This run uses the IHP SG13G2 PDK with a modified .lib file. The gates' delay, capacitance and power values were changed, so the results differ from those of the original IHP SG13G2. The other PDK files (.lef, .gds, wire RC) are unchanged.

--- src/rtl/cpu_test_harness_pkg.sv ---
// Shared constants for the FRANK6000 test sequencer: FSM encoding and status
// bit positions kept stable for a future register-map wrapper.
package cpu_test_harness_pkg;

  localparam int STATE_W = 3;

  localparam logic [STATE_W-1:0] ST_IDLE = 3'd0;
  localparam logic [STATE_W-1:0] ST_LOAD = 3'd1;
  localparam logic [STATE_W-1:0] ST_CRST = 3'd2;
  localparam logic [STATE_W-1:0] ST_RUN  = 3'd3;
  localparam logic [STATE_W-1:0] ST_DONE = 3'd4;

  localparam int STAT_BUSY_BIT    = 0;
  localparam int STAT_DONE_BIT    = 1;
  localparam int STAT_PASS_BIT    = 2;
  localparam int STAT_TIMEOUT_BIT = 3;

  // A new session may only be launched from a quiescent state.
  function automatic logic can_launch(input logic [STATE_W-1:0] st);
    return (st == ST_IDLE) || (st == ST_DONE);
  endfunction

endpackage

--- src/rtl/cpu_test_harness_if.sv ---
// Program-word stream into the harness: valid/data from the source, ready back.
interface cpu_test_harness_if #(
  parameter int INSTR_W = 16
);
  logic               prog_valid;
  logic [INSTR_W-1:0] prog_data;
  logic               prog_ready;

  modport master (output prog_valid, output prog_data, input prog_ready);
  modport slave  (input prog_valid, input prog_data, output prog_ready);
endinterface

--- src/rtl/cpu_prog_loader.sv ---
// Streams program words into the CPU instruction memory write port, one
// registered write per accepted word, and flags acceptance of the last word.
module cpu_prog_loader
  import cpu_test_harness_pkg::*;
#(
  parameter int ADDR_W  = 8,
  parameter int INSTR_W = 16
) (
  input  logic                i_clk,
  input  logic                i_rst,
  input  logic                i_start,
  input  logic [ADDR_W:0]     i_len,
  cpu_test_harness_if.slave   prog,
  output logic [ADDR_W-1:0]   o_instr_addr,
  output logic [INSTR_W-1:0]  o_instr,
  output logic                o_we,
  output logic                o_load_done
);

  logic [ADDR_W-1:0] addr_cnt;
  logic [ADDR_W:0]   last_idx;
  logic              ready_q;
  logic              accept;
  logic              last_word;

  assign accept          = prog.prog_valid & ready_q;
  // Compare one bit wider than the address so a full-depth load ends at the
  // top address instead of wrapping round for a second pass.
  assign last_word       = ({1'b0, addr_cnt} == last_idx);
  assign o_load_done     = accept & last_word;
  assign prog.prog_ready = ready_q;

  always_ff @(posedge i_clk or posedge i_rst) begin
    if (i_rst) begin
      ready_q      <= 1'b0;
      addr_cnt     <= '0;
      last_idx     <= '0;
      o_we         <= 1'b0;
      o_instr_addr <= '0;
      o_instr      <= '0;
    end else begin
      o_we <= 1'b0;
      if (i_start) begin
        ready_q  <= (i_len != '0);
        addr_cnt <= '0;
        last_idx <= i_len - 1'b1;
      end else if (accept) begin
        o_we         <= 1'b1;
        o_instr_addr <= addr_cnt;
        o_instr      <= prog.prog_data;
        addr_cnt     <= addr_cnt + 1'b1;
        if (last_word) ready_q <= 1'b0;
      end
    end
  end

endmodule

--- src/rtl/cpu_test_harness.sv ---
// On-chip self-test sequencer: load program, pulse CPU reset, run until the
// loop flag rises or the cycle budget expires, then report pass/timeout.
module cpu_test_harness
  import cpu_test_harness_pkg::*;
#(
  parameter int ADDR_W     = 8,
  parameter int INSTR_W    = 16,
  parameter int DATA_W     = 8,
  parameter int TIMEOUT_W  = 16,
  parameter int RST_CYCLES = 2
) (
  input  logic                 i_clk,
  input  logic                 i_rst,
  input  logic                 i_start,
  input  logic [ADDR_W:0]      i_prog_len,
  input  logic [TIMEOUT_W-1:0] i_timeout,
  input  logic [DATA_W-1:0]    i_expect,
  cpu_test_harness_if.slave    prog,
  output logic [ADDR_W-1:0]    o_instr_addr,
  output logic [INSTR_W-1:0]   o_instr,
  output logic                 o_we,
  output logic                 o_cpu_rst,
  output logic                 o_cpu_on,
  input  logic [DATA_W-1:0]    i_cpu_wreg,
  input  logic                 i_cpu_loopf,
  output logic                 o_busy,
  output logic                 o_done,
  output logic                 o_pass,
  output logic                 o_timeout,
  output logic [TIMEOUT_W-1:0] o_cycles,
  output logic [DATA_W-1:0]    o_wreg_final
);

  localparam int CRST_W = (RST_CYCLES > 1) ? $clog2(RST_CYCLES) : 1;
  localparam logic [CRST_W-1:0] CRST_LAST = CRST_W'(RST_CYCLES - 1);

  logic [STATE_W-1:0]   state_q;
  logic [TIMEOUT_W-1:0] timeout_q;
  logic [DATA_W-1:0]    expect_q;
  logic [CRST_W-1:0]    crst_cnt;
  logic                 prev_loopf;
  logic                 launch;
  logic                 load_done;
  logic [TIMEOUT_W-1:0] cnt_next;
  logic                 loopf_rise;
  logic                 hit_timeout;

  assign launch      = i_start & can_launch(state_q);
  // Saturate so an unbounded run never wraps back to a small count.
  assign cnt_next    = (&o_cycles) ? o_cycles : o_cycles + 1'b1;
  assign loopf_rise  = i_cpu_loopf & ~prev_loopf;
  assign hit_timeout = (timeout_q != '0) && (cnt_next == timeout_q);

  cpu_prog_loader #(
    .ADDR_W  (ADDR_W),
    .INSTR_W (INSTR_W)
  ) u_loader (
    .i_clk        (i_clk),
    .i_rst        (i_rst),
    .i_start      (launch),
    .i_len        (i_prog_len),
    .prog         (prog),
    .o_instr_addr (o_instr_addr),
    .o_instr      (o_instr),
    .o_we         (o_we),
    .o_load_done  (load_done)
  );

  always_ff @(posedge i_clk or posedge i_rst) begin
    if (i_rst) begin
      state_q      <= ST_IDLE;
      timeout_q    <= '0;
      expect_q     <= '0;
      crst_cnt     <= '0;
      prev_loopf   <= 1'b0;
      o_cpu_rst    <= 1'b1;
      o_cpu_on     <= 1'b0;
      o_busy       <= 1'b0;
      o_done       <= 1'b0;
      o_pass       <= 1'b0;
      o_timeout    <= 1'b0;
      o_cycles     <= '0;
      o_wreg_final <= '0;
    end else begin
      case (state_q)
        ST_IDLE, ST_DONE: begin
          if (launch) begin
            timeout_q    <= i_timeout;
            expect_q     <= i_expect;
            crst_cnt     <= '0;
            o_done       <= 1'b0;
            o_pass       <= 1'b0;
            o_timeout    <= 1'b0;
            o_cycles     <= '0;
            o_wreg_final <= '0;
            o_busy       <= 1'b1;
            o_cpu_on     <= 1'b0;
            o_cpu_rst    <= 1'b1;
            state_q      <= (i_prog_len != '0) ? ST_LOAD : ST_CRST;
          end
        end
        ST_LOAD: begin
          // The last word's write and the first reset-hold cycle coincide.
          if (load_done) begin
            crst_cnt <= '0;
            state_q  <= ST_CRST;
          end
        end
        ST_CRST: begin
          if (crst_cnt == CRST_LAST) begin
            o_cpu_rst  <= 1'b0;
            o_cpu_on   <= 1'b1;
            prev_loopf <= i_cpu_loopf;
            o_cycles   <= '0;
            state_q    <= ST_RUN;
          end else begin
            crst_cnt <= crst_cnt + 1'b1;
          end
        end
        ST_RUN: begin
          prev_loopf <= i_cpu_loopf;
          o_cycles   <= cnt_next;
          if (loopf_rise || hit_timeout) begin
            o_wreg_final <= i_cpu_wreg;
            o_pass       <= loopf_rise && (i_cpu_wreg == expect_q);
            o_timeout    <= ~loopf_rise;
            o_done       <= 1'b1;
            o_busy       <= 1'b0;
            o_cpu_on     <= 1'b0;
            o_cpu_rst    <= 1'b0;
            state_q      <= ST_DONE;
          end
        end
        default: state_q <= ST_IDLE;
      endcase
    end
  end

endmodule
--- src/flat_wrapper.sv ---
// flat-port wrapper written by rule: the top's interface ports become plain ports
module cpu_test_harness_flat import cpu_test_harness_pkg::*;
#(
  parameter int ADDR_W     = 8,
  parameter int INSTR_W    = 16,
  parameter int DATA_W     = 8,
  parameter int TIMEOUT_W  = 16,
  parameter int RST_CYCLES = 2
)
  (i_clk, i_rst, i_start, i_prog_len, i_timeout, i_expect, o_instr_addr, o_instr, o_we, o_cpu_rst, o_cpu_on, i_cpu_wreg, i_cpu_loopf, o_busy, o_done, o_pass, o_timeout, o_cycles, o_wreg_final, prog_prog_valid, prog_prog_data, prog_prog_ready);
  cpu_test_harness_if #(.INSTR_W(INSTR_W)) prog_i ();
  input  logic i_clk;
  input  logic i_rst;
  input  logic i_start;
  input  logic [ADDR_W:0] i_prog_len;
  input  logic [TIMEOUT_W-1:0] i_timeout;
  input  logic [DATA_W-1:0] i_expect;
  output logic [ADDR_W-1:0] o_instr_addr;
  output logic [INSTR_W-1:0] o_instr;
  output logic o_we;
  output logic o_cpu_rst;
  output logic o_cpu_on;
  input  logic [DATA_W-1:0] i_cpu_wreg;
  input  logic i_cpu_loopf;
  output logic o_busy;
  output logic o_done;
  output logic o_pass;
  output logic o_timeout;
  output logic [TIMEOUT_W-1:0] o_cycles;
  output logic [DATA_W-1:0] o_wreg_final;
  input wire logic [$bits(prog_i.prog_valid)-1:0] prog_prog_valid;
  input wire logic [$bits(prog_i.prog_data)-1:0] prog_prog_data;
  output wire logic [$bits(prog_i.prog_ready)-1:0] prog_prog_ready;
  assign prog_i.prog_valid = prog_prog_valid;
  assign prog_i.prog_data = prog_prog_data;
  assign prog_prog_ready = prog_i.prog_ready;
  cpu_test_harness #(.ADDR_W(ADDR_W), .INSTR_W(INSTR_W), .DATA_W(DATA_W), .TIMEOUT_W(TIMEOUT_W), .RST_CYCLES(RST_CYCLES)) u_core (.i_clk(i_clk), .i_rst(i_rst), .i_start(i_start), .i_prog_len(i_prog_len), .i_timeout(i_timeout), .i_expect(i_expect), .prog(prog_i), .o_instr_addr(o_instr_addr), .o_instr(o_instr), .o_we(o_we), .o_cpu_rst(o_cpu_rst), .o_cpu_on(o_cpu_on), .i_cpu_wreg(i_cpu_wreg), .i_cpu_loopf(i_cpu_loopf), .o_busy(o_busy), .o_done(o_done), .o_pass(o_pass), .o_timeout(o_timeout), .o_cycles(o_cycles), .o_wreg_final(o_wreg_final));
endmodule
--- config.mk ---
export PLATFORM = ihp-sg13g2
export DESIGN_NAME = cpu_test_harness_flat
export DESIGN_NICKNAME = d
export VERILOG_FILES = /design/src/rtl/cpu_test_harness_pkg.sv /design/src/rtl/cpu_test_harness_if.sv /design/src/rtl/cpu_prog_loader.sv /design/src/rtl/cpu_test_harness.sv /design/src/flat_wrapper.sv
export SDC_FILE = /design/constraint.sdc
export NUM_CORES = 1
export LEC_CHECK = 0
export ABC_AREA = 0
export BUFFER_PORTS_ARGS = -buffer_cell sg13g2_buf_2
export CORE_MARGIN = 25
export CORE_UTILIZATION = 45
export DETAILED_ROUTE_END_ITERATION = 8
export HOLD_SLACK_MARGIN = 0.02
export LIB_FILES = /design/modified/sg13g2_stdcell_typ_1p20V_25C.lib
export PLACE_DENSITY = 0.79
export SYNTH_ARGS = -nofsm -noshare
export SYNTH_HDL_FRONTEND = slang
export SYNTH_SLANG_ARGS = --single-unit
export TNS_END_PERCENT = 20
--- constraint.sdc ---
create_clock -name i_clk -period 6.09 [get_ports i_clk]
set_clock_uncertainty 0.15 [all_clocks]
set_input_delay 0.609 -clock i_clk [delete_from_list [all_inputs] [get_ports i_clk]]
set_output_delay 0.609 -clock i_clk [all_outputs]
set_load 0.005 [all_outputs]
--- ihp-sg13g2_excerpts/config.mk ---
# Some lines of ihp-sg13g2/config.mk
# The design's config.mk overrides what is set with ?=.
export DONT_USE_CELLS += \
sg13g2_lgcp_1 \
sg13g2_sighold \
sg13g2_slgcp_1 \
sg13g2_dfrbp_2
export MIN_ROUTING_LAYER    ?= Metal2
export MAX_ROUTING_LAYER    ?= Metal5
--- ihp-sg13g2_excerpts/tech.lef ---
# Some lines of ihp-sg13g2/lef/sg13g2_tech.lef
LAYER Metal1
  TYPE ROUTING ;
  DIRECTION HORIZONTAL ;
  PITCH 0.42 ;
  WIDTH 0.16 ;
END Metal1
LAYER Metal2
  TYPE ROUTING ;
  DIRECTION VERTICAL ;
  PITCH 0.48 ;
  WIDTH 0.20 ;
END Metal2
LAYER Metal3
  TYPE ROUTING ;
  DIRECTION HORIZONTAL ;
  PITCH 0.42 ;
  WIDTH 0.20 ;
END Metal3
LAYER Metal4
  TYPE ROUTING ;
  DIRECTION VERTICAL ;
  PITCH 0.48 ;
  WIDTH 0.20 ;
END Metal4
LAYER Metal5
  TYPE ROUTING ;
  DIRECTION HORIZONTAL ;
  PITCH 0.42 ;
  WIDTH 0.20 ;
END Metal5
# Some lines of ihp-sg13g2/lef/sg13g2_stdcell.lef
SITE CoreSite
  CLASS CORE ;
  SIZE 0.48 BY 3.78 ;
END CoreSite
--- ihp-sg13g2_excerpts/setRC.tcl ---
# Some lines of ihp-sg13g2/setRC.tcl
# Resistance in kohm and capacitance in pF, per um of wire. Final timing uses extracted values instead.
set_layer_rc -layer Metal2 -resistance 2.53519E-03 -capacitance 1.69121E-04
set_layer_rc -layer Metal3 -resistance 1.54329E-03 -capacitance 1.82832E-04
set_layer_rc -layer Metal4 -resistance 6.31424E-04 -capacitance 1.66454E-04
set_layer_rc -layer Metal5 -resistance 6.84051E-04 -capacitance 8.57431E-05
set_wire_rc -signal -resistance 2.07259E-03 -capacitance 1.73072E-04
set_wire_rc -clock -resistance 2.48603E-03 -capacitance 1.44812E-04
--- ihp-sg13g2_excerpts/modified/cells.lib ---
/* modified .lib (not the original values) */
/* An excerpt, not the whole library; the values are the modified ones that the flow read. Cells:
   for some kinds of gate, the type with the most instances after synthesis of run 1. Some cells of
   the worst setup path after synthesis of run 1 are included. Delay tables are given for some arcs
   of that path, cut to the rows and columns near its slews and loads. Where several tables fit an
   arc's edges, the slowest sets its delay; tables that set no delay on this path are left out. The
   other tables are samples, cut to their first index points. Everything else is left out. */
/* /design/modified/sg13g2_stdcell_typ_1p20V_25C.lib (modified) */
library (sg13g2_stdcell_typ_1p20V_25C) {
  delay_model : table_lookup;
  capacitive_load_unit (1,pf);
  leakage_power_unit : "1pW";
  time_unit : "1ns";
  voltage_unit : "1V";
  nom_voltage : 1.2;
  power_lut_template (POWER_7x7ds1) {
    variable_1 : input_transition_time;
    variable_2 : total_output_net_capacitance;
  }
  lu_table_template (TIMING_DELAY_7x7ds1) {
    variable_1 : input_net_transition;
    variable_2 : total_output_net_capacitance;
  }
  power_lut_template (passive_POWER_7x1ds1) {
    variable_1 : input_transition_time;
  }
  cell (sg13g2_a21oi_1) {
    area : 9.072;
    cell_leakage_power : 256.428;
    pin (Y) {
      direction : "output";
      function : "!((A1*A2)+B1)";
    }
    pin (A1) {
      direction : "input";
      capacitance : 0.00367698;
      rise_capacitance : 0.00364282;
      fall_capacitance : 0.00371114;
    }
    pin (A2) {
      direction : "input";
      capacitance : 0.00372038;
      rise_capacitance : 0.0037769;
      fall_capacitance : 0.00366386;
    }
    pin (B1) {
      direction : "input";
      capacitance : 0.00351151;
      rise_capacitance : 0.00359754;
      fall_capacitance : 0.0034255;
    }
  }
  cell (sg13g2_a22oi_1) {
    area : 10.8486;
    pin (Y) {
      direction : "output";
      function : "!((A1*A2)+(B1*B2))";
      timing () {
        related_pin : "B1";
        timing_sense : negative_unate;
        timing_type : combinational;
        when : "(A1 * !A2)";
        cell_fall (TIMING_DELAY_7x7ds1) {
          index_1 ("0.0186, 0.0966");
          index_2 ("0.001, 0.0234");
          values ( \
            "0.02986, 0.100717", \
            "0.0494562, 0.129029" \
          );
        }
      }
    }
    pin (A1) {
      direction : "input";
      capacitance : 0.0037864;
      rise_capacitance : 0.0037583;
      fall_capacitance : 0.00381451;
    }
    pin (A2) {
      direction : "input";
      capacitance : 0.00377674;
      rise_capacitance : 0.00383941;
      fall_capacitance : 0.00371408;
    }
    pin (B1) {
      direction : "input";
      capacitance : 0.0037062;
      rise_capacitance : 0.00387356;
      fall_capacitance : 0.00353885;
    }
    pin (B2) {
      direction : "input";
      capacitance : 0.00367878;
      rise_capacitance : 0.00375612;
      fall_capacitance : 0.00360144;
    }
  }
  cell (sg13g2_and2_1) {
    area : 9.072;
    cell_leakage_power : 166.508;
    pin (X) {
      direction : "output";
      function : "(A*B)";
      timing () {
        related_pin : "A";
        timing_sense : positive_unate;
        timing_type : combinational;
        cell_rise (TIMING_DELAY_7x7ds1) {
          index_1 ("0.0186, 0.0966, 0.174");
          index_2 ("0.001, 0.0234");
          values ( \
            "0.051712, 0.105364", \
            "0.07682, 0.131231", \
            "0.0932966, 0.148352" \
          );
        }
      }
    }
    pin (A) {
      direction : "input";
      capacitance : 0.00287309;
      rise_capacitance : 0.00287514;
      fall_capacitance : 0.00287104;
    }
    pin (B) {
      direction : "input";
      capacitance : 0.00286582;
      rise_capacitance : 0.00292613;
      fall_capacitance : 0.0028055;
    }
  }
  cell (sg13g2_buf_1) {
    area : 7.2576;
    cell_leakage_power : 177.61;
    pin (X) {
      direction : "output";
      function : "A";
      timing () {
        related_pin : "A";
        timing_sense : positive_unate;
        timing_type : combinational;
        cell_fall (TIMING_DELAY_7x7ds1) {
          index_1 ("0.0186, 0.0966");
          index_2 ("0.001, 0.0234, 0.039");
          values ( \
            "0.0469015, 0.096023, 0.127069", \
            "0.0760784, 0.126501, 0.157606" \
          );
        }
      }
    }
    pin (A) {
      direction : "input";
      capacitance : 0.00233129;
      rise_capacitance : 0.00236151;
      fall_capacitance : 0.00230107;
    }
  }
  cell (sg13g2_dfrbpq_1) {
    area : 48.9888;
    cell_leakage_power : 627.935;
    pin (Q) {
      direction : "output";
      function : "IQ";
      timing () {
        related_pin : "CLK";
        timing_sense : non_unate;
        timing_type : rising_edge;
        cell_rise (TIMING_DELAY_7x7ds1) {
          index_1 ("0.0186, 0.0966");
          index_2 ("0.001, 0.0234");
          values ( \
            "0.129739, 0.183891", \
            "0.160923, 0.215553" \
          );
        }
      }
    }
    pin (CLK) {
      direction : "input";
      capacitance : 0.00290816;
      rise_capacitance : 0.00311782;
      fall_capacitance : 0.00266357;
      internal_power () {
        rise_power (passive_POWER_7x1ds1) {
          index_1 ("0.0186, 0.0966");
          values ( \
            "0.010384, 0.0100209" \
          );
        }
      }
    }
    pin (D) {
      direction : "input";
      capacitance : 0.0014906;
      rise_capacitance : 0.00148001;
      fall_capacitance : 0.00150121;
    }
    pin (RESET_B) {
      direction : "input";
      capacitance : 0.00534099;
      rise_capacitance : 0.00535142;
      fall_capacitance : 0.0053323;
    }
    ff (IQ,IQN) {
      clear : "RESET_B'";
      clocked_on : "CLK";
      next_state : "D";
    }
  }
  cell (sg13g2_inv_1) {
    area : 5.4432;
    cell_leakage_power : 86.9444;
    pin (Y) {
      direction : "output";
      function : "!(A)";
      timing () {
        related_pin : "A";
        timing_sense : negative_unate;
        timing_type : combinational;
        cell_rise (TIMING_DELAY_7x7ds1) {
          index_1 ("0.0186, 0.0966, 0.174");
          index_2 ("0.001, 0.0234, 0.039");
          values ( \
            "0.0162461, 0.0670686, 0.101228", \
            "0.0314684, 0.100629, 0.13615", \
            "0.0390728, 0.127214, 0.166877" \
          );
        }
      }
    }
    pin (A) {
      direction : "input";
      capacitance : 0.00286745;
      rise_capacitance : 0.0029192;
      fall_capacitance : 0.00281571;
    }
  }
  cell (sg13g2_mux2_1) {
    area : 18.144;
    cell_leakage_power : 524.702;
    pin (X) {
      direction : "output";
      function : "(!S*A0)+(S*A1)";
      timing () {
        related_pin : "A0";
        timing_sense : positive_unate;
        timing_type : combinational;
        cell_rise (TIMING_DELAY_7x7ds1) {
          index_1 ("0.0186, 0.0966, 0.174");
          index_2 ("0.001, 0.0234, 0.039");
          values ( \
            "0.0412141, 0.0780547, 0.101211", \
            "0.0597405, 0.0967547, 0.119962", \
            "0.0723476, 0.109828, 0.133109" \
          );
        }
      }
      internal_power () {
        related_pin : "S";
        rise_power (POWER_7x7ds1) {
          index_1 ("0.0186, 0.0966, 0.174");
          index_2 ("0.001, 0.0234, 0.039");
          values ( \
            "0.0127075, 0.0132403, 0.0132788", \
            "0.0125796, 0.0130854, 0.0131672", \
            "0.0125359, 0.0129426, 0.0130289" \
          );
        }
      }
    }
    pin (A0) {
      direction : "input";
      capacitance : 0.00316983;
      rise_capacitance : 0.00321823;
      fall_capacitance : 0.00312141;
    }
    pin (A1) {
      direction : "input";
      capacitance : 0.00328846;
      rise_capacitance : 0.00333667;
      fall_capacitance : 0.00324024;
    }
    pin (S) {
      direction : "input";
      capacitance : 0.00575735;
      rise_capacitance : 0.00581011;
      fall_capacitance : 0.00570459;
    }
  }
  cell (sg13g2_nand2_1) {
    area : 7.2576;
    cell_leakage_power : 128.368;
    pin (Y) {
      direction : "output";
      function : "!(A*B)";
      timing () {
        related_pin : "A";
        timing_sense : negative_unate;
        timing_type : combinational;
        cell_fall (TIMING_DELAY_7x7ds1) {
          index_1 ("0.0966, 0.174");
          index_2 ("0.001, 0.0234, 0.039");
          values ( \
            "0.0391691, 0.122543, 0.170331", \
            "0.0486718, 0.148887, 0.199941" \
          );
        }
      }
    }
    pin (A) {
      direction : "input";
      capacitance : 0.0032611;
      rise_capacitance : 0.00330823;
      fall_capacitance : 0.00321397;
    }
    pin (B) {
      direction : "input";
      capacitance : 0.00336528;
      rise_capacitance : 0.00349851;
      fall_capacitance : 0.00323203;
    }
  }
  cell (sg13g2_nand2b_1) {
    area : 9.072;
    pin (Y) {
      direction : "output";
      function : "!(!A_N*B)";
      timing () {
        related_pin : "B";
        timing_sense : negative_unate;
        timing_type : combinational;
        cell_rise (TIMING_DELAY_7x7ds1) {
          index_1 ("0.0186, 0.0966");
          index_2 ("0.001, 0.0234");
          values ( \
            "0.019356, 0.0669605", \
            "0.038731, 0.0990327" \
          );
        }
      }
    }
    pin (A_N) {
      direction : "input";
      capacitance : 0.00253366;
      rise_capacitance : 0.00256747;
      fall_capacitance : 0.00249985;
    }
    pin (B) {
      direction : "input";
      capacitance : 0.00341867;
      rise_capacitance : 0.00355239;
      fall_capacitance : 0.00328496;
    }
  }
  cell (sg13g2_nor2_1) {
    area : 7.2576;
    cell_leakage_power : 148.433;
    pin (Y) {
      direction : "output";
      function : "!(A+B)";
      timing () {
        related_pin : "B";
        timing_sense : negative_unate;
        timing_type : combinational;
        cell_rise (TIMING_DELAY_7x7ds1) {
          index_1 ("0.0186, 0.0966");
          index_2 ("0.001, 0.0234");
          values ( \
            "0.030836, 0.146059", \
            "0.0507369, 0.176774" \
          );
        }
      }
    }
    pin (A) {
      direction : "input";
      capacitance : 0.00304068;
      rise_capacitance : 0.00301218;
      fall_capacitance : 0.00306918;
    }
    pin (B) {
      direction : "input";
      capacitance : 0.00291906;
      rise_capacitance : 0.00299277;
      fall_capacitance : 0.00284534;
    }
  }
  cell (sg13g2_o21ai_1) {
    area : 9.072;
    cell_leakage_power : 191.226;
    pin (Y) {
      direction : "output";
      function : "!((A1+A2)*B1)";
      timing () {
        related_pin : "A2";
        timing_sense : negative_unate;
        timing_type : combinational;
        cell_rise (TIMING_DELAY_7x7ds1) {
          index_1 ("0.0186, 0.0966");
          index_2 ("0.001, 0.0234");
          values ( \
            "0.0543899, 0.201219", \
            "0.0817446, 0.234353" \
          );
        }
      }
      internal_power () {
        related_pin : "B1";
        rise_power (POWER_7x7ds1) {
          index_1 ("0.0186, 0.0966, 0.174");
          index_2 ("0.001, 0.0234, 0.039");
          values ( \
            "0.00184697, 0.00240706, 0.00239875", \
            "0.00167971, 0.00214965, 0.00219215", \
            "0.00184142, 0.00199189, 0.0021406" \
          );
        }
      }
    }
    pin (A1) {
      direction : "input";
      capacitance : 0.00357384;
      rise_capacitance : 0.00367203;
      fall_capacitance : 0.00347566;
    }
    pin (A2) {
      direction : "input";
      capacitance : 0.00354104;
      rise_capacitance : 0.00373919;
      fall_capacitance : 0.00334288;
    }
    pin (B1) {
      direction : "input";
      capacitance : 0.00340221;
      rise_capacitance : 0.0034976;
      fall_capacitance : 0.00330682;
    }
  }
  cell (sg13g2_or3_1) {
    area : 12.7008;
    pin (X) {
      direction : "output";
      function : "(A+B+C)";
      timing () {
        related_pin : "A";
        timing_sense : positive_unate;
        timing_type : combinational;
        cell_fall (TIMING_DELAY_7x7ds1) {
          index_1 ("0.0186, 0.0966");
          index_2 ("0.001, 0.0234, 0.039");
          values ( \
            "0.106372, 0.166327, 0.196626", \
            "0.127978, 0.188058, 0.218642" \
          );
        }
      }
    }
    pin (A) {
      direction : "input";
      capacitance : 0.0025164;
      rise_capacitance : 0.00252667;
      fall_capacitance : 0.00250615;
    }
    pin (B) {
      direction : "input";
      capacitance : 0.0024518;
      rise_capacitance : 0.00248745;
      fall_capacitance : 0.00241615;
    }
    pin (C) {
      direction : "input";
      capacitance : 0.00233099;
      rise_capacitance : 0.00242441;
      fall_capacitance : 0.00223758;
    }
  }
  cell (sg13g2_or4_1) {
    area : 14.5152;
    cell_leakage_power : 266.834;
    pin (X) {
      direction : "output";
      function : "(A+B+C+D)";
    }
    pin (A) {
      direction : "input";
      capacitance : 0.00251021;
      rise_capacitance : 0.00252299;
      fall_capacitance : 0.00249744;
    }
    pin (B) {
      direction : "input";
      capacitance : 0.00242224;
      rise_capacitance : 0.00245628;
      fall_capacitance : 0.0023882;
    }
    pin (C) {
      direction : "input";
      capacitance : 0.00239046;
      rise_capacitance : 0.00243991;
      fall_capacitance : 0.00234102;
    }
    pin (D) {
      direction : "input";
      capacitance : 0.00231082;
      rise_capacitance : 0.00241197;
      fall_capacitance : 0.00220967;
    }
  }
  cell (sg13g2_xnor2_1) {
    area : 14.5152;
    cell_leakage_power : 323.313;
    pin (Y) {
      direction : "output";
      function : "!(A^B)";
      timing () {
        related_pin : "A";
        timing_sense : non_unate;
        timing_type : combinational;
        cell_rise (TIMING_DELAY_7x7ds1) {
          index_1 ("0.0186, 0.0966");
          index_2 ("0.001, 0.0234");
          values ( \
            "0.041885, 0.14354", \
            "0.0630921, 0.168309" \
          );
        }
      }
    }
    pin (A) {
      direction : "input";
      capacitance : 0.00579044;
      rise_capacitance : 0.00582463;
      fall_capacitance : 0.00575626;
    }
    pin (B) {
      direction : "input";
      capacitance : 0.00524096;
      rise_capacitance : 0.0052629;
      fall_capacitance : 0.00521902;
    }
  }
}
The following results are with the modified .lib, not the original.
The excerpt's cells in the synthesized netlist of run 1

Cells by type:

| cell             | count | area of all instances (µm²) |
|---|---|---|
| dfrbpq_1         | 102   | 4996.9 |
| o21ai_1          | 75    | 680.4 |
| nand2_1          | 58    | 420.9 |
| mux2_1           | 43    | 780.2 |
| buf_1            | 33    | 239.5 |
| xnor2_1          | 32    | 464.5 |
| nor2_1           | 28    | 203.2 |
| inv_1            | 28    | 152.4 |
| a21oi_1          | 19    | 172.4 |
| a22oi_1          | 17    | 184.4 |
| and2_1           | 12    | 108.9 |
| or4_1            | 6     | 87.1 |
| nand2b_1         | 4     | 36.3 |
| or3_1            | 2     | 25.4 |
| other types (20) | 135   | 1613.0 |
| all cells        | 594   | 10165.4 |

Worst setup path after synthesis of run 1, arc by arc

OpenSTA, ideal clock, no wires.

Path type: input to register
Input arrival: 0.6090 ns

Arc by arc:

| cell     | timing arc | edge in and out | input slew (ns) | load (pF) | cell delay (ns) |
|---|---|---|---|---|---|
| or3_1    | A->X       | fall->fall      | 0.0000          | 0.0023    | 0.1047 |
| buf_1    | A->X       | fall->fall      | 0.0256          | 0.0173    | 0.0854 |
| nor4_1   | D->Y       | fall->rise      | 0.0553          | 0.0111    | 0.1776 |
| nand3b_1 | C->Y       | rise->fall      | 0.2134          | 0.0080    | 0.1163 |
| nor2_1   | B->Y       | fall->rise      | 0.0792          | 0.0108    | 0.1003 |
| nand2_1  | A->Y       | rise->fall      | 0.0992          | 0.0033    | 0.0483 |
| o21ai_1  | A2->Y      | fall->rise      | 0.0344          | 0.0039    | 0.0789 |
| a22oi_1  | B1->Y      | rise->fall      | 0.0738          | 0.0033    | 0.0516 |
| nand2b_1 | B->Y       | fall->rise      | 0.0449          | 0.0015    | 0.0270 |

Arrival: 1.3991 ns
Data required time: 5.8442 ns
Path slack: 4.4451 ns

The following results are with the modified .lib, not the original.
==> qor.yml, run 1 <==
status:
  outcome: "finished with violations"
  violations: "max-fanout violations"
clock_tree:
  cts_hold_repair.buffers: 0
  cts_buffers: 17
  clock_path_buffers: 2
  cts_sinks: 102
  cts_setup_buffers: 0
  tritoncts: "built"
  clk_latency_ps: 270
  htreeDepth: 4
  cts_resized: 0
  clock-root-buffer: "buf_8"
  clk_pin_slew_ps: 30
sta:
  post-route-min-period_ps: 2160
  drv_fanout: 1
  timing.fmax_ghz: 0.463
  hold_viol_final: 0
  period_share_pct: 35.5
  drv_slew: 0
  fin_setup_tns_ps: 0
  slew_headroom_pct: 85.9
  fin_hold_ws_ps: 77.3
  setup_viol: 0
  rsz0062_at_grt: "no"
  tightest_slew_ps: 353
global_route:
  grt_pass1_wl_um: 34100
  grt_pass1_vias: 4968
  antenna_found_initial: 0
  grt_overflow_total: 0
  grt_max_degree: 17
  grt_use_total_pct: 7.48
yosys:
  ys_seq_area_share_pct: 49.2
  synth_top_area_share_pct: 49.2
  netlist_area_um2: 10200
  synth_top_area_cell: "dfrbpq_1"
  ys_ff_latch: 102
  yosysWarnings: 1
  synth_area_leaders: "dfrbpq_1 (49%), mux2_1 (7.7%), o21ai_1 (6.7%)"
  syn_nets: 656
  ys_types: 34
  synth_cells: 594
  syn-mean-instance-area_um2: 17.1
worst_hold_path:
  hp-class: "reg2reg"
critical_path:
  cp.arrival_ps: 2170
  endpoint_kind: "flip-flop"
  crit_fanout: 8
  required_ps: 6100
  rrSetupSlack_ps: 3930
  start_kind: "flip-flop"
  timing_worst_setup_path_type: "reg2reg"
cells_and_area:
  drive_gt1_share_pct: 19.0
  post-route-util_pct: 54.1
  fin_nets: 796
  diodes: 0
  area_growth_pct: 17.5
floorplan:
  die_area_um2: 40100
  fp.dieW_um: 200
  core-area_um2: 22100
  rows: 39
  die_h_um: 200
  initial_core_util_pct: 46.0
  num_tap_cells: 0
  io_pins: 118
pwr:
  p_seq_share_pct: 48.0
  combPwrFrac_pct: 29.0
  switching_share_pct: 26.5
  internal-power_mw: 2.00
  peakVddDrop_uv: 2990
  clkPwrFrac_pct: 22.9
  p_sw_mw: 0.721
  powerDensity_nw_per_um2: 228
  leakage_nw: 1220
placed_design:
  hpwlAfterDp_um: 17700
  gp_congestion: 0.525
  numPortBuffers: 117
route:
  drt_iter0_markers: 415
  drc: 0
  avgViaCountPerCell: 6.64
  drt-total-wl_um: 22100
  routedWlPerCell_um: 29.8
  num_vias: 4930
  drt-pass1-iter-count: 5
  drtAntennaViolNets: 0
job:
  cap_violations: 0
## layout by cell type (no fill, tap or decap)
cell and n:
a21o_1 5, nand3_1 14, and3_1 2, dfrbpq_1 102, xnor2_1 32, inv_1 38, nor2_1 28, or4_1 6
and4_1 5, and2_2 1, a22oi_1 17, nor4_2 3, xor2_1 13, o21ai_1 75, buf_16 16, nand2b_1 4
nor2b_1 7, nand2_1 58, mux2_1 43, buf_8 1, or2_1 4, nand3b_1 9, nand4_1 28, nor4_1 6
and2_1 12, or3_1 2, buf_1 53, buf_2 117, a21oi_1 19, nand2_2 1, a21oi_2 1, a221oi_1 6
nor3_2 1, nor3_1 13
## worst paths after layout
path	from	end	cells after the start
max	u_core.o_cycles[7]	u_core.o_wreg_final[6]	11
min	u_core.u_loader.o_instr[12]	u_core.u_loader.o_instr[12]	1
max reg2reg	u_core.o_cycles[7]	u_core.o_wreg_final[6]	11
min reg2reg	u_core.u_loader.o_instr[12]	u_core.u_loader.o_instr[12]	1
max in group asynchronous	i_rst	u_core.o_cycles[7]	5
min in group asynchronous	i_rst	u_core.expect_q[2]	2
## metal layers
metal   global-route usage, %  routed length (um)
Metal2                   19.4               11600
Metal5                      0                   0
Metal4                 0.0558                 978
Metal3                   11.3                9560
## state kept, by name, indices dropped and copies added (netlist names)
| signal | flops |
|---|---|
| u_core.o_cycles | 16 |
| u_core.timeout_q | 16 |
| u_core.u_loader.o_instr | 16 |
| u_core.u_loader.last_idx | 9 |
| u_core.expect_q | 8 |
| u_core.o_wreg_final | 8 |
| u_core.u_loader.addr_cnt | 8 |
| u_core.u_loader.o_instr_addr | 8 |
| u_core.state_q | 3 |
| u_core.crst_cnt | 1 |
| u_core.o_busy | 1 |
| u_core.o_cpu_on | 1 |
| u_core.o_cpu_rst | 1 |
| u_core.o_done | 1 |
| u_core.o_pass | 1 |
| u_core.o_timeout | 1 |
| u_core.prev_loopf | 1 |
| u_core.u_loader.o_we | 1 |
| u_core.u_loader.prog.prog_ready | 1 |
## metrics by stage
stage	total power [mW]	cell area, um2	instances	worst slack, ps
3_5_place_dp	2.10	11100	715	3950
4_1_cts	2.74	11900	742	3960
2_1_floorplan	1.84	10200	594	3740
3_3_place_gp	2.07	11100	715	4040
6_report	2.72	11900	742	3930
5_1_grt	2.85	11900	742	3790
## power groups by stage
stage	sequential, mW	combinational [mW]	clock [mW]
after floorplan	1.28	0.564	0
after global placement	1.30	0.765	0
after detailed placement	1.31	0.790	0
after CTS	1.31	0.794	0.632
after global routing	1.33	0.864	0.657
final	1.31	0.789	0.624
## Yosys cell counts
cell type    n
a21o_1       5
a21oi_1     19
a21oi_2      1
a221oi_1     6
a22oi_1     17
and2_1      12
and2_2       1
and3_1       2
and4_1       5
buf_1       33
buf_2        9
buf_4        2
buf_8        5
dfrbpq_1   102
inv_1       28
mux2_1      43
nand2_1     58
nand2_2      1
nand2b_1     4
nand3_1     14
nand3b_1     9
nand4_1     28
nor2_1      28
nor2b_1      7
nor3_1      13
nor3_2       1
nor4_1       6
nor4_2       3
o21ai_1     75
or2_1        4
or3_1        2
or4_1        6
xnor2_1     32
xor2_1      13
## worst max-delay path, cell delays in order, from the launching register on
cell and delay (ps):
dfrbpq_1 220, nand4_1 220, buf_1 170, nor4_2 240
nor3_1 70, a21oi_1 60, nand4_1 110, nor4_2 340
buf_1 180, buf_1 150, nand3b_1 80, nand4_1 80
## logic make-up (layout without fill, tap and decap cells)
kind of cell / count (synthesis) / count (layout) / share of synthesized area (%)
XOR/XNOR: 45 / 45 / 6.43
AO/OA/AOI/OAI: 123 / 123 / 11.8
multiplexers: 43 / 43 / 7.67
flip-flops: 102 / 102 / 49.2
AND/OR/NAND/NOR: 204 / 204 / 18.8
buffers and inverters: 77 / 225 / 6.10
## layout make-up
class / instances / area [um2]
timing repair buffer: 170 / 1450
clock buffer: 17 / 749
fill: 1222 / 10100
multi-input combinational: 415 / 4550
sequential: 102 / 5000
inverter: 28 / 152
clock inverter: 10 / 54.4
(Power assumes the default switching activity.)
==> run 2: changes to the inputs <==
--- a/config.mk
+++ b/config.mk
@@ -12,7 +12,7 @@
 export DETAILED_ROUTE_END_ITERATION = 8
 export HOLD_SLACK_MARGIN = 0.02
 export LIB_FILES = /design/modified/sg13g2_stdcell_typ_1p20V_25C.lib
-export PLACE_DENSITY = 0.79
+export PLACE_DENSITY = 0.82
 export SYNTH_ARGS = -nofsm -noshare
 export SYNTH_HDL_FRONTEND = slang
 export SYNTH_SLANG_ARGS = --single-unit
==> constraint.sdc (replaced) <==
create_clock -name i_clk -period 1.9 [get_ports i_clk]
set_clock_uncertainty 0.15 [all_clocks]
set_input_delay 0.19 -clock i_clk [delete_from_list [all_inputs] [get_ports i_clk]]
set_output_delay 0.19 -clock i_clk [all_outputs]
set_load 0.005 [all_outputs]
The following results are with the modified .lib, not the original.
==> run 2 against run 1 <==
Sequential power rose to 3.2 times the previous value; the run still ends with max-fanout violations unresolved; clock-buffer cell count unchanged; worst setup slack worse by 3800 ps.
==> qor.yml, run 2 (same netlist as run 1, synthesis figures left out) <==
cells_and_area:
  mostFrequentLayoutCell: "buf_2"
  final-seq-area_um2: 5000  # unchanged
  fin_nets: 873  # +9.7%
  drive_gt1_share_pct: 18.4  # -0.57 points
  postLayoutCellArea_um2: 13100  # +9.8%
  fill_cells: 1101  # -9.9%
  top_regs: "u_core.o_cycles x16, u_core.timeout_q x16, u_core.u_loader.o_instr x16"
  diodes: 0  # unchanged
  final_cell_mix: "buf_2 (124), dfrbpq_1 (102), o21ai_1 (75)"
  multiInputGateArea_um2: 4550  # unchanged
  area_growth_pct: 29.0
sta:
  fin_setup_tns_ps: 0  # unchanged
  setup_viol: 0  # unchanged
  drv_slew: 0  # unchanged
  slew_headroom_pct: 89.7  # +3.7 points
  timing.fmax_ghz: 0.565  # +22%
  period_share_pct: 93.1  # +58 points
  post-route-min-period_ps: 1770  # -390 ps
  rsz0062_at_grt: "no"
  fin_hold_ws_ps: 46.5  # -30.8 ps
  drv_fanout: 1  # unchanged
  tightest_slew_ps: 259  # -93.4 ps
  hold_viol_final: 0  # unchanged
clock_tree:
  clock-root-buffer: "buf_8"
  tritoncts: "built"
  cts_resized: 0  # unchanged
  htreeDepth: 4  # unchanged
  clk_latency_ps: 260  # about the same
  cts_sinks: 102  # unchanged
  clk_pin_slew_ps: 30  # about the same
  clock_path_buffers: 2  # unchanged
  cts_buffers: 17  # unchanged
route:
  routedWlPerCell_um: 28.5  # -4.6%
  wl_metal3_um: 9500  # -0.68%
  drt_iter0_markers: 341  # -18%
  wl_metal2_um: 12700  # +9.5%
  wl_metal4_um: 1070  # +8.9%
  avgViaCountPerCell: 6.24  # -6.1%
  drt-pass1-iter-count: 5  # unchanged
  drt-total-wl_um: 23300  # +5.3%
  drc: 0  # unchanged
  num_vias: 5110  # +3.7%
  drtAntennaViolNets: 0  # unchanged
critical_path:
  cp.depth: 10  # -1
  cp_slowest_cell: "nand4_1"
  r2r-start: "u_core.o_cycles[1]"
  endpoint_kind: "flip-flop"
  cp.arrival_ps: 1780  # -390 ps
  crit_fanout: 8  # unchanged
  ff2ff_path_depth: 10  # -1
  crit_buf_inv: 2  # -1
  crit_top_cell: "nand4_1"
  timing_worst_setup_path_type: "reg2reg"
  r2r_end: "u_core.o_wreg_final[0]"
  cp_cell_sequence: "buf_1 > nand4_1 > nor2_1 > nand4_1 > and2_1 > a22oi_1 > and2_2 > buf_2 > nand4_1 > nand4_1"
  rrSetupSlack_ps: 130  # -3800 ps
  slowest_delay_ps: 240  # -100 ps
  required_ps: 1910  # -4190 ps
  path_delay_family: "simple AND/OR/NAND/NOR gates"
  start_kind: "flip-flop"
floorplan:
  num_tap_cells: 0  # unchanged
  rows: 39  # unchanged
  initial_core_util_pct: 46.0  # unchanged
  fp.dieW_um: 200  # unchanged
  io_pins: 118  # unchanged
  die_area_um2: 40100  # unchanged
  core-area_um2: 22100  # unchanged
  die_h_um: 200  # unchanged
placed_design:
  numPortBuffers: 117  # unchanged
  dpl_cell_area_um2: 11300  # +0.99%
  hpwlAfterDp_um: 17300  # -2.7%
  gp_congestion: 0.528  # +0.67%
global_route:
  grt_use_total_pct: 7.82  # +0.34 points
  antenna_found_initial: 0  # unchanged
  grt_pass1_vias: 5103  # +2.7%
  grt_overflow_total: 0  # unchanged
  grt_max_degree: 17  # unchanged
  grt_pass1_wl_um: 35700  # +4.5%
worst_hold_path:
  min_path_cells: 4  # +3
  hp-class: "in2reg"
  hold_path_end: "u_core.u_loader.addr_cnt[0]"
  min_from: "prog_prog_valid"
pwr:
  peakVddDrop_uv: 6260  # +110%
  switching_share_pct: 26.4  # -0.070 points
  combPwrFrac_pct: 29.7  # +0.7 points
  leakage_nw: 1140  # -6.4%
  p_seq_share_pct: 47.5  # -0.5 points
  clkPwrFrac_pct: 22.7  # -0.2 points
  powerDensity_nw_per_um2: 672  # +200%
  internal-power_mw: 6.49  # +220%
  p_sw_mw: 2.33  # +220%
status:
  outcome: "finished with violations"
  violations: "max-fanout violations"
job:
  cap_violations: 0  # unchanged
## run 2: through the flow
step	worst slack [ps]	power [mW]	util [%]	instances
floorplan	349	5.89	-	594
global placement	118	6.65	51.0	726
detailed placement	75.1	6.72	51.0	726
CTS	54.3	8.82	59.2	815
global route	24.5	9.22	59.4	819
finish	131	8.82	59.4	819
## run 2: repair_timing
action / 4_1_cts / 5_1_grt
endpoints found under the hold margin: 63 / 0
hold buffers: 62 / 0
endpoints found under the setup margin: 0 / 17
setup buffers: 0 / 4
## run 2: layout make-up
type,count,share of cell area (%)
clock buffers,17,5.71
clock inverters,10,0.415
repair buffers,247,19.9
inverters,28,1.18
flip-flops and latches,102,38.1
multi-input cells,415,34.7
## run 2: worst max-delay path by stage
stage / from / to / slack (ps)
CTS: u_core.o_cycles[4] / u_core.o_wreg_final[6] / 50
finish: u_core.o_cycles[1] / u_core.o_wreg_final[0] / 130
floorplan: u_core.o_cycles[1] / u_core.o_wreg_final[5] / 350
global route: u_core.o_cycles[1] / u_core.o_wreg_final[0] / 20
global placement: u_core.o_cycles[0] / u_core.o_wreg_final[1] / 120
detailed placement: u_core.o_cycles[4] / u_core.o_wreg_final[7] / 80
## run 2: tightest hold or removal path: stages
cell	delay (ps)
buf_2	50
and2_1	100
xnor2_1	70
nor2_1	20
## run 2: per-layer routing
metal,share of wire [%],track usage [%],up-vias
Metal4,4.6,0.335,6
Metal5,0.23,0,-
Metal3,41,11.4,156
Metal1,-,-,2613
Metal2,54,20.6,2335
## run 2: power groups by stage
| stage | Combinational [mW] | Sequential, mW | Clock, mW |
|---|---|---|---|
| 3_5_place_dp | 2.51 | 4.21 | 0 |
| 2_1_floorplan | 1.81 | 4.08 | 0 |
| 4_1_cts | 2.61 | 4.19 | 2.02 |
| 5_1_grt | 2.86 | 4.27 | 2.10 |
| 6_report | 2.62 | 4.19 | 2.01 |
| 3_3_place_gp | 2.46 | 4.19 | 0 |
==> run 3: changes to the inputs <==
--- a/config.mk
+++ b/config.mk
@@ -7,12 +7,15 @@
 export LEC_CHECK = 0
 export ABC_AREA = 0
 export BUFFER_PORTS_ARGS = -buffer_cell sg13g2_buf_2
+export CELL_PAD_IN_SITES_DETAIL_PLACEMENT = 0
+export CELL_PAD_IN_SITES_GLOBAL_PLACEMENT = 1
+export CORE_ASPECT_RATIO = 0.9
 export CORE_MARGIN = 25
-export CORE_UTILIZATION = 45
+export CORE_UTILIZATION = 40
 export DETAILED_ROUTE_END_ITERATION = 8
 export HOLD_SLACK_MARGIN = 0.02
 export LIB_FILES = /design/modified/sg13g2_stdcell_typ_1p20V_25C.lib
-export PLACE_DENSITY = 0.82
+export PLACE_DENSITY = 0.88
 export SYNTH_ARGS = -nofsm -noshare
 export SYNTH_HDL_FRONTEND = slang
 export SYNTH_SLANG_ARGS = --single-unit
The following results are with the modified .lib, not the original.
==> run 3 against run 2 <==
The run still ends with max-fanout violations unresolved; worst hold slack got worse by 8.9 ps; core utilization is 6.3 points lower; highest routed layer unchanged; clock power hardly changed; worst setup slack worse by 46 ps; register-to-register slack worse by 50 ps; global-route usage shrank 0.31 points; combinational power rose by 2%; first-iteration DRC count rose by 12%; via count increased by 3.4%; critical path depth grew 1; routed wire length grew 8.0%; design area about the same.
==> qor.yml, run 3 (same netlist as run 1, synthesis figures left out) <==
critical_path:
  crit_fanout: 8  # unchanged
  timing_worst_setup_path_type: "reg2reg"
  start_kind: "flip-flop"
  required_ps: 1910  # about the same
  rrSetupSlack_ps: 80  # -50 ps
  endpoint_kind: "flip-flop"
  cp.arrival_ps: 1830  # +50 ps
  ff2ff_path_depth: 11  # +1
route:
  num_vias: 5284  # +3.4%
  drt_iter0_markers: 381  # +12%
  routedWlPerCell_um: 30.8  # +8.3%
  drt-pass1-iter-count: 5  # unchanged
  avgViaCountPerCell: 6.47  # +3.7%
  drc: 0  # unchanged
  drtAntennaViolNets: 0  # unchanged
  drt-total-wl_um: 25200  # +8.0%
cells_and_area:
  drive_gt1_share_pct: 18.0  # -0.44 points
  top_regs: "u_core.o_cycles x16, u_core.timeout_q x16, u_core.u_loader.o_instr x16"
  postLayoutCellArea_um2: 13100  # about the same
  final_cell_mix: "buf_2 (120), dfrbpq_1 (102), o21ai_1 (75)"
  post-route-util_pct: 53.1  # -6.3 points
  diodes: 0  # unchanged
  area_growth_pct: 28.9  # about the same
  fill_cells: 1319  # +20%
  fin_nets: 871  # -0.23%
  mostFrequentLayoutCell: "buf_2"
  finalNonFillerCells: 817  # -0.24%
clock_tree:
  clk_latency_ps: 260  # about the same
  cts_sinks: 102  # unchanged
  cts_buffers: 17  # unchanged
  tritoncts: "built"
  htreeDepth: 4  # unchanged
  clk_pin_slew_ps: 30  # about the same
  clock-root-buffer: "buf_8"
  clock_path_buffers: 2  # unchanged
global_route:
  grt_pass1_wl_um: 37500  # +5.2%
  grt_use_total_pct: 7.51  # -0.31 points
  antenna_found_initial: 0  # unchanged
  use_metal4_pct: 0.533  # +0.20 points
  grt_pass1_vias: 5289  # +3.6%
  metal2_usage_pct: 19.9  # -0.67 points
  metal3_usage_pct: 10.8  # -0.59 points
  grt_max_degree: 17  # unchanged
  top_usage_layer: "Metal2"
  grt_overflow_total: 0  # unchanged
pwr:
  peakVddDrop_uv: 7350  # +17%
  leakage_nw: 1440  # +26%
  powerDensity_nw_per_um2: 679  # +1.0%
  total_power_mw: 8.90  # +0.91%
sta:
  timing.fmax_ghz: 0.551  # -2.5%
  post-route-min-period_ps: 1820  # +46.2 ps
  fin_setup_tns_ps: 0  # unchanged
  fin_hold_ws_ps: 37.6  # -8.91 ps
  setup_viol: 0  # unchanged
  setup_ws_ps: 85.0  # -46.2 ps
  drv_slew: 0  # unchanged
  drv_fanout: 1  # unchanged
  tightest_slew_ps: 251  # -7.90 ps
  hold_viol_final: 0  # unchanged
  period_share_pct: 95.5  # +2.4 points
  slew_headroom_pct: 90.0  # +0.31 points
floorplan:
  die_area_um2: 43900  # +9.4%
  fp.dieW_um: 218  # +8.9%
  io_pins: 118  # unchanged
  core-area_um2: 24700  # +12%
  initial_core_util_pct: 41.2  # -4.9 points
  rows: 39  # unchanged
  die_h_um: 201  # +0.47%
  num_tap_cells: 0  # unchanged
placed_design:
  numPortBuffers: 117  # unchanged
  dpl_cell_area_um2: 11200  # -0.16%
  dp.cells: 725  # -0.14%
  dp_slack_ps: 61.7  # -13.4 ps
  hpwlAfterDp_um: 18800  # +8.9%
  gp_congestion: 0.505  # -4.4%
job:
  cap_violations: 0  # unchanged
status:
  violations: "max-fanout violations"
  outcome: "finished with violations"
worst_hold_path:
  min_path_cells: 4  # unchanged
  hp-class: "in2reg"
==> run 3: final cells by class <==
type / instances / area, um2 / share of cell area [%]
clock inverter: 10 / 54.4 / 0.415
inverter: 28 / 154 / 1.18
multi-input combinational: 415 / 4550 / 34.7
clock buffer: 17 / 749 / 5.72
sequential: 102 / 5000 / 38.1
timing repair buffer: 245 / 2600 / 19.8
==> run 3: path summary, 6_finish.rpt <==
path / start / endpoint
setup / recovery: u_core.o_cycles[7] / u_core.o_wreg_final[3]
hold / removal: prog_prog_valid / u_core.u_loader.addr_cnt[0]
setup reg to reg: u_core.o_cycles[7] / u_core.o_wreg_final[3]
hold reg to reg: u_core.u_loader.o_instr[10] / u_core.u_loader.o_instr[10]
max in group asynchronous: i_rst / u_core.timeout_q[8]
min in group asynchronous: i_rst / u_core.u_loader.last_idx[8]
==> run 3: report_power, final <==
part           switching [mW]  internal, mW
Sequential              0.444          3.78
Combinational            1.30          1.37
Clock                   0.667          1.34
Total                    2.41          6.49
==> run 3: critical path: stages (launching register included) <==
cell	delay, ps
dfrbpq_1	220
nand4_1	100
buf_1	160
nor4_1	260
nand2_1	110
o21ai_1	60
nand4_1	110
nor4_2	120
buf_2	120
buf_1	130
nand4_1	120
nand4_1	50
==> run 3: routing by layer <==
layer / up-vias / share of wire, % / wire (um)
Metal2: 2463 / 54 / 13600
Metal4: 2 / 6.1 / 1520
Metal3: 219 / 40 / 10100
Metal5: - / 0.0079 / 2
Metal1: 2600 / - / -
==> run 3: repair_timing <==
item / CTS / global route
hold buffers: 63 / 0
gates resized for setup: 0 / 1
setup buffers: 0 / 2
hold endpoints to repair: 65 / 0
endpoints found under the setup margin: 0 / 17
